### src/rtl/edge_detect_pkg.sv
// edge_detect_pkg: edge-mode encoding shared by the multi-channel edge detector.
package edge_detect_pkg;
    typedef enum logic [1:0] {
        EDGE_OFF  = 2'd0,
        EDGE_RISE = 2'd1,
        EDGE_FALL = 2'd2,
        EDGE_BOTH = 2'd3
    } edge_mode_e;
endpackage

### src/rtl/edge_detect_chan.sv
// edge_detect_chan: one channel - synchroniser, debounce filter, edge select, sticky pending.
module edge_detect_chan
    import edge_detect_pkg::*;
#(
    parameter int SYNC_STAGES     = 2,
    parameter int DEBOUNCE_CYCLES = 0
) (
    input  logic       clk,
    input  logic       reset,
    input  logic       level,
    input  logic [1:0] mode,
    input  logic       clr_pending,
    output logic       tick,
    output logic       pending,
    output logic       level_db
);
    localparam int D  = DEBOUNCE_CYCLES > 1 ? DEBOUNCE_CYCLES : 1;
    localparam int CW = $clog2(D + 1);
    logic [SYNC_STAGES-1:0] sync_q;
    logic [CW-1:0]          cnt;
    logic                   synced, stable_q, stable_prev, rise, fall, hit;
    edge_mode_e             md;
    assign md       = edge_mode_e'(mode);
    assign synced   = sync_q[SYNC_STAGES-1];
    assign rise     = stable_q & ~stable_prev;
    assign fall     = ~stable_q & stable_prev;
    assign level_db = stable_q;
    always_comb begin
        hit = md == EDGE_RISE ? rise :
              md == EDGE_FALL ? fall :
              md == EDGE_BOTH ? (rise | fall) : 1'b0;
    end
    // a new level must be seen D cycles in a row before it replaces stable_q
    always_ff @(posedge clk or posedge reset) begin
        if (reset) begin
            sync_q      <= '0;
            cnt         <= '0;
            stable_q    <= 1'b0;
            stable_prev <= 1'b0;
            tick        <= 1'b0;
            pending     <= 1'b0;
        end else begin
            sync_q      <= {sync_q[SYNC_STAGES-2:0], level};
            stable_prev <= stable_q;
            tick        <= hit;
            pending     <= tick | (pending & ~clr_pending);
            if (synced == stable_q) begin
                cnt <= '0;
            end else if (cnt == CW'(D - 1)) begin
                stable_q <= synced;
                cnt      <= '0;
            end else begin
                cnt <= cnt + 1'b1;
            end
        end
    end
endmodule

### src/rtl/edge_detect_multi.sv
// edge_detect_multi: N independent filtered edge-detect channels with an aggregate tick.
module edge_detect_multi
    import edge_detect_pkg::*;
#(
    parameter int N_CH            = 4,
    parameter int SYNC_STAGES     = 2,
    parameter int DEBOUNCE_CYCLES = 0
) (
    input  logic              clk,
    input  logic              reset,
    input  logic [N_CH-1:0]   level,
    input  logic [2*N_CH-1:0] mode,
    input  logic [N_CH-1:0]   clr_pending,
    output logic [N_CH-1:0]   tick,
    output logic [N_CH-1:0]   pending,
    output logic [N_CH-1:0]   level_db,
    output logic              any_tick
);
    for (genvar i = 0; i < N_CH; i++) begin : g_ch
        edge_detect_chan #(
            .SYNC_STAGES    (SYNC_STAGES),
            .DEBOUNCE_CYCLES(DEBOUNCE_CYCLES)
        ) u_chan (
            .clk        (clk),
            .reset      (reset),
            .level      (level[i]),
            .mode       (mode[2*i +: 2]),
            .clr_pending(clr_pending[i]),
            .tick       (tick[i]),
            .pending    (pending[i]),
            .level_db   (level_db[i])
        );
    end
    assign any_tick = |tick;
endmodule

### config.mk
export PLATFORM = asap7
export DESIGN_NAME = edge_detect_multi
export DESIGN_NICKNAME = d
export VERILOG_FILES = /design/src/rtl/edge_detect_pkg.sv /design/src/rtl/edge_detect_chan.sv /design/src/rtl/edge_detect_multi.sv
export SDC_FILE = /design/constraint.sdc
export NUM_CORES = 1
export LEC_CHECK = 0
export BUFFER_PORTS_ARGS = -buffer_cell BUFx3_ASAP7_75t_R
export CAP_MARGIN = 20
export CORE_MARGIN = 0.75
export CORE_UTILIZATION = 54
export CORNER = BC
export CTS_BUF_LIST = BUFx16f_ASAP7_75t_R
export DETAILED_ROUTE_END_ITERATION = 8
export PLACE_DENSITY = 0.92
export SLEW_MARGIN = 5
export SYNTH_ARGS = -nofsm -noshare
export SYNTH_HDL_FRONTEND = slang
export SYNTH_SLANG_ARGS = --single-unit
export TNS_END_PERCENT = 50
### constraint.sdc
# times in ps, capacitances in fF
create_clock -name clk -period 259 [get_ports clk]
set_clock_uncertainty 20 [all_clocks]
set_input_delay 51.8 -clock clk [delete_from_list [all_inputs] [get_ports clk]]
set_output_delay 51.8 -clock clk [all_outputs]
set_load 2 [all_outputs]
==> key figures, run 1 <==
CTS
  – Clk sinks: 24
  – Clk buf depth: 2
  – Clock root cell: BUFx16f
  – Clock Pin Slew Worst Setup and Hold Paths: 8 ps
  – Clock buffer count from CTS: 3
  – H-Tree Depth: 1
  – CTS tree: built
  – Clock Latency Late Sink: 28 ps
  – Cts hold-fix bufs: 0
  – Total of cells resized after clock tree synthesis: 0
  – Postcts setup bufs: 0

Final layout
  – FILL cells: 103
  – Number of diodes: 0
  – Footprint of the multi-input gates: 1.62 um^2
  – Area growth from synthesis to layout: 36.4%
  – Seq. cell area: 9.10 um^2
  – Final Cell Area: 17.6 um^2
  – Fin nets: 144
  – Share of cells above drive strength 1: 0.331

Global routing
  – Global-route wire length before repair: 322 um
  – Grt total ovfl: 0
  – Total global routing track utilization: 0.0630
  – Vias in the first global route: 779
  – Largest net degree at the start of global routing: 25

Pwr
  – Pwr Total: 316 uW
  – Leakage power: 7.57 nW
  – Power Density: 17900 nW/um^2
  – Worst IR drop on VDD: 7.98 mV

Worst setup path
  – Reg-to-Reg Start: g_ch[2].u_chan.level_db
  – WS Path Type: register to output port
  – Critical Path Source: g_ch[3].u_chan.tick
  – Crit-path max FO: 3
  – Reg2Reg Capture Point: g_ch[2].u_chan.tick
  – FF-to-FF path depth: 3
  – Critical Path Sink: any_tick
  – Setup crit start kind: register
  – Data arrival, critical path: 120 ps
  – WP data required: 187 ps
  – Worst setup EP type: output port
  – FF-to-FF setup slack: 134 ps

Run status
  – Outcome: completed

Drt
  – DRC errors left: 0
  – Vias per Instance: 4.57
  – Wire per inst: 1.16 um
  – DRT iter0 DRCs: 25
  – Final WL: 183 um
  – Pre-antenna DRT Iters: 2
  – Vias: 722
  – Antenna-violating nets left: 0

STA
  – Final setup vio count: 0
  – Slew HR: 0.564
  – Post-route minimum period: 192 ps
  – Pins Over Slew Limit: 0
  – Setup TNS: 0 ps
  – Fin worst setup slack: 67.3 ps
  – Fin crit share: 0.740
  – Final hold vios: 0
  – Fmax: 5220 MHz
  – Unrepaired setup endpoints after global routing: no
  – Worst slew pin tran: 139 ps

Synthesis
  – Cells after synthesis: 80
  – Netlist cell types: 10
  – Seq cells post-synth: 24
  – Syn avg cell area: 0.162 um^2
  – Sequential element share of the synthesized area: 0.703
  – Syn. warnings: 1
  – Post-Syn Area: 12.9 um^2

Job
  – Max-capacitance violation count: 0

Worst hold path
  – Min-delay worst type: input pin to register
  – Hold Crit Depth: 1

Floorplan
  – Chip width: 6.39 um
  – Die H: 6.39 um
  – I/O pin total: 31
  – Core area: 22.3 um^2
  – Starting Density: 0.580
  – Die ar.: 40.9 um^2
  – FP Rows: 17

Placed design
  – Placer congestion estimate: 0.484
  – Port-buffer cells: 30
  – Dpl ws: 97.5 ps
  – Hpwl dp: 144 um
  – Area post-placement: 16.7 um^2
[cells in the final DEF (no fill, tap or decap)]
master       count
AND3x1           8
AND4x1           1
BUFx16f          3
BUFx3           30
DFFASRHQNx1     24
INVx1           22
INVx3            1
INVx4            3
OAI21x1          4
OR2x2            4
TIEHIx1         24
[worst min path at each step]
stage,from,endpoint,slack [ps]
6_report,level[2],g_ch[2].u_chan.sync_q[0],2
2_1_floorplan,g_ch[0].u_chan.sync_q[1],g_ch[0].u_chan.level_db,11
3_5_place_dp,g_ch[2].u_chan.sync_q[1],g_ch[2].u_chan.level_db,11
4_1_cts,level[3],g_ch[3].u_chan.sync_q[0],2
5_1_grt,level[3],g_ch[3].u_chan.sync_q[0],0.7
3_3_place_gp,g_ch[0].u_chan.sync_q[1],g_ch[0].u_chan.level_db,11
[cell type report]
| type | count | area share |
|---|---|---|
| flip-flops and latches | 24 | 0.516 |
| repair buffers | 30 | 0.149 |
| multi-input cells | 17 | 0.0917 |
| inverters | 26 | 0.0736 |
| tie cells | 24 | 0.0595 |
| well taps | 34 | 0.0562 |
| clock buffers | 3 | 0.0545 |
[routing by layer]
metal / routed length, um / global-route usage / part of all wire
M6: 0 / 0 / 0
M4: 15 / 0.0288 / 0.082
M5: 12 / 0.0341 / 0.066
M7: 0 / 0 / 0
M3: 96 / 0.136 / 0.52
M2: 57 / 0.110 / 0.31
[state kept, by name, summed over array words and instances, names as in the netlist]
register                 count
g_ch.u_chan.stable_prev      4
g_ch.u_chan.level_db         4
g_ch.u_chan.pending          4
g_ch.u_chan.sync_q           8
g_ch.u_chan.tick             4
[report_power, final]
part / switching [mW] / internal (mW) / total [mW]
logic: 0.0181 / 0.0199 / 0.0380
registers: 0.00682 / 0.119 / 0.125
clock network: 0.0469 / 0.106 / 0.153
[critical path, stage by stage, from the launching register on]
cell	delay [ps]
DFFASRHQNx1	48
AND4x1	24
INVx1	6
BUFx3	13
[per-stage QoR]
step	std cells	utilization	hold slack, ps
after floorplan	103	-	10.8
after global placement	155	0.748	11.1
after detailed placement	155	0.748	11.4
after CTS	158	0.791	2.28
after global routing	158	0.791	0.710
final	158	0.791	1.69
[cell families after synthesis]
group	after synthesis	synth area share
DFF	24	0.703
and+or+nand+nor	13	0.0891
buffers and inverters	38	0.168
other	1	0.00338
AOI/OAI and AO/OA	4	0.0361
[synthesized netlist by cell type, drive strengths merged]
| library cell | instances | share of area |
|---|---|---|
| BUF | 12 | 0.068 |
| TIEHI | 1 | 0.0034 |
| OR2 | 4 | 0.027 |
| INV | 26 | 0.10 |
| AND3 | 8 | 0.054 |
| DFFASRHQN | 24 | 0.70 |
| OAI21 | 4 | 0.036 |
| AND4 | 1 | 0.0079 |
No activity file was read; power rests on OpenSTA's default activity.
==> inputs of run 2 (changes only) <==
- CORE_UTILIZATION: 54 -> 50
- PLACE_DENSITY: 0.92 -> 0.86
- clock period: 259 -> 190 ps (I/O delays scaled with it)
==> run 2 against run 1 <==
Sequential power up 37%. Power is 40% higher. Combinational power up 52%. Register-to-register slack got worse by 69 ps. First-iteration DRC count is 72% lower. Critical path depth unchanged. Global-route usage is 0.19 points lower. Sequential cell count is the same. Core utilization down 3.2 points. Die area up 6.1%. Clock power rose by 40%. Hold slack improved by 4.3 ps. Critical endpoint unchanged. Highest routed layer unchanged.
==> key figures, run 2 (same netlist as run 1, synthesis figures left out) <==
Run status
  – Outcome: completed (unchanged)

Global routing
  – Total global routing track utilization: 0.0610 (was 0.0630)
  – Vias in the first global route: 867 (was 779)
  – Largest net degree at the start of global routing: 25 (unchanged)
  – Global-route wire length before repair: 325 um (was 322 um)
  – Grt total ovfl: 0 (unchanged)

Drt
  – Final WL: 183 um (unchanged)
  – Vias: 785 (was 722)
  – Wire per inst: 1.05 um (was 1.16 um)
  – M2 WL: 54 um (was 57 um)
  – Vias per Instance: 4.51 (was 4.57)
  – M3 WL: 95 um (was 96 um)
  – Antenna-violating nets left: 0 (unchanged)
  – DRC errors left: 0 (unchanged)
  – Pre-antenna DRT Iters: 2 (unchanged)
  – DRT iter0 DRCs: 7 (was 25)
  – DR WL M4: 18 um (was 15 um)

Worst setup path
  – WS Path Type: register to output port (unchanged)
  – Worst setup EP type: output port (unchanged)
  – Cell Chain, Critical Path: AND4x1, INVx1, BUFx3 (unchanged)
  – Crit-path max FO: 3 (unchanged)
  – Max stage delay on crit path: 48 ps (about the same)
  – Worst path slowest cell: DFFASRHQNx1 (unchanged)
  – WP data required: 132 ps (was 187 ps)
  – Setup crit start kind: register (unchanged)
  – Data arrival, critical path: 122 ps (was 120 ps)

Floorplan
  – Die ar.: 43.4 um^2 (was 40.9 um^2)
  – Starting Density: 0.524 (was 0.580)
  – I/O pin total: 31 (unchanged)
  – Die H: 6.59 um (was 6.39 um)
  – Core area: 24.7 um^2 (was 22.3 um^2)
  – FP Rows: 18 (was 17)
  – Chip width: 6.59 um (was 6.39 um)

CTS
  – CTS tree: built (unchanged)
  – Clock root cell: BUFx16f (unchanged)
  – H-Tree Depth: 1 (unchanged)
  – Clock Pin Slew Worst Setup and Hold Paths: 8 ps (about the same)
  – Clock Latency Late Sink: 29 ps (was 28 ps)
  – Clk sinks: 24 (unchanged)
  – Postcts setup bufs: 0 (unchanged)
  – Clock buffer count from CTS: 3 (unchanged)
  – Clk buf depth: 2 (unchanged)

Final layout
  – FILL cells: 126 (was 103)
  – Most frequent cells in the layout: BUFx3 (31), DFFASRHQNx1 (24), TIEHIx1 (24) (was BUFx3 (30), DFFASRHQNx1 (24), TIEHIx1 (24))
  – Area growth from synthesis to layout: 44.8% (was 36.4%)
  – Seq. cell area: 9.10 um^2 (unchanged)
  – Share of cells above drive strength 1: 0.399 (was 0.331)
  – Footprint of the multi-input gates: 1.62 um^2 (unchanged)
  – Number of diodes: 0 (unchanged)
  – Most common cell after layout, fill and taps aside: BUFx3 (unchanged)
  – Largest register FFs: 8 (unchanged)
  – Fin nets: 157 (was 144)
  – Biggest register: g_ch.u_chan.sync_q (unchanged)

Pwr
  – Worst IR drop on VDD: 10.3 mV (was 7.98 mV)
  – Leakage power: 8.19 nW (was 7.57 nW)
  – Power Density: 23700 nW/um^2 (was 17900 nW/um^2)

Placed design
  – Placer congestion estimate: 0.483 (was 0.484)
  – Port-buffer cells: 30 (unchanged)
  – Hpwl dp: 146 um (was 144 um)

STA
  – Slew HR: 0.842 (was 0.564)
  – Final hold vios: 0 (unchanged)
  – Fin crit share: 0.945
  – Worst slew pin tran: 50.7 ps (was 139 ps)
  – Unrepaired setup endpoints after global routing: no (unchanged)
  – Final setup vio count: 0 (unchanged)
  – Final Hold Slack: 5.96 ps (was 1.69 ps)
  – Pins Over Slew Limit: 0 (unchanged)
  – Setup TNS: 0 ps (unchanged)
  – Fmax: 5570 MHz
  – Post-route minimum period: 180 ps

Worst hold path
  – Min-delay worst type: input pin to register (unchanged)

Job
  – Max-capacitance violation count: 0 (unchanged)
## run 2: changes by cell type in the layout (fill, tap and decap cells not counted)
cell and change:
INVx2 +1, BUFx2 +12, BUFx3 +1
## run 2: critical path, delay by kind of cell, from the launching register on
family | cells | cell delay, ps
buffers and inverters | 2 | 20
and+or+nand+nor | 1 | 25
DFF | 1 | 48
## run 2: area by class of cell
type / instances / share of cell area
clock buffer: 3 / 0.0514
inverter: 26 / 0.0693
tap: 36 / 0.0561
tie: 24 / 0.0561
timing repair buffer: 43 / 0.192
clock inverter: 1 / 0.00312
multi-input combinational: 17 / 0.0864
sequential: 24 / 0.486
## run 2: report_power, final
| part | leakage [nW] | internal (mW) | switching, mW |
|---|---|---|---|
| logic | 4.37 | 0.0317 | 0.0261 |
| registers | 2.81 | 0.161 | 0.00929 |
| clock network | 1.01 | 0.146 | 0.0685 |
## run 2: what timing repair did
item / in CTS / in global routing
hold endpoints to repair: 8 / 0
resized for setup: 0 / 0
hold buffers: 12 / 0
## run 2: worst paths after layout
path / from / to / slack, ps / cells after the start
hold reg to reg: g_ch[1].u_chan.sync_q[1] / g_ch[1].u_chan.level_db / 11 / 1
max in group asynchronous: reset / g_ch[0].u_chan.stable_prev / 128 / 3
min in group asynchronous: reset / g_ch[1].u_chan.sync_q[1] / 9 / 3
setup / recovery: g_ch[3].u_chan.tick / any_tick / 10 / 3
setup reg to reg: g_ch[2].u_chan.level_db / g_ch[2].u_chan.tick / 65 / 3
hold / removal: clr_pending[3] / g_ch[3].u_chan.pending / 6 / 3
## run 2: stage by stage
step	cell area [um^2]	util	instances	worst slack, ps	power [mW]
2_1_floorplan	13.9	-	103	54.6	0.206
5_1_grt	18.7	0.759	174	5.33	0.453
6_report	18.7	0.759	174	10.4	0.443
3_5_place_dp	16.8	0.682	158	40.9	0.226
3_3_place_gp	16.8	0.682	158	43.4	0.224
4_1_cts	18.7	0.759	174	9.73	0.444
## run 2: routing by layer
| layer | global-route usage | share of wire |
|---|---|---|
| M2 | 0.0882 | 0.30 |
| M3 | 0.142 | 0.52 |
| M4 | 0.0299 | 0.098 |
| M7 | 0 | 0 |
| M5 | 0.0373 | 0.082 |
| M6 | 0 | 0 |
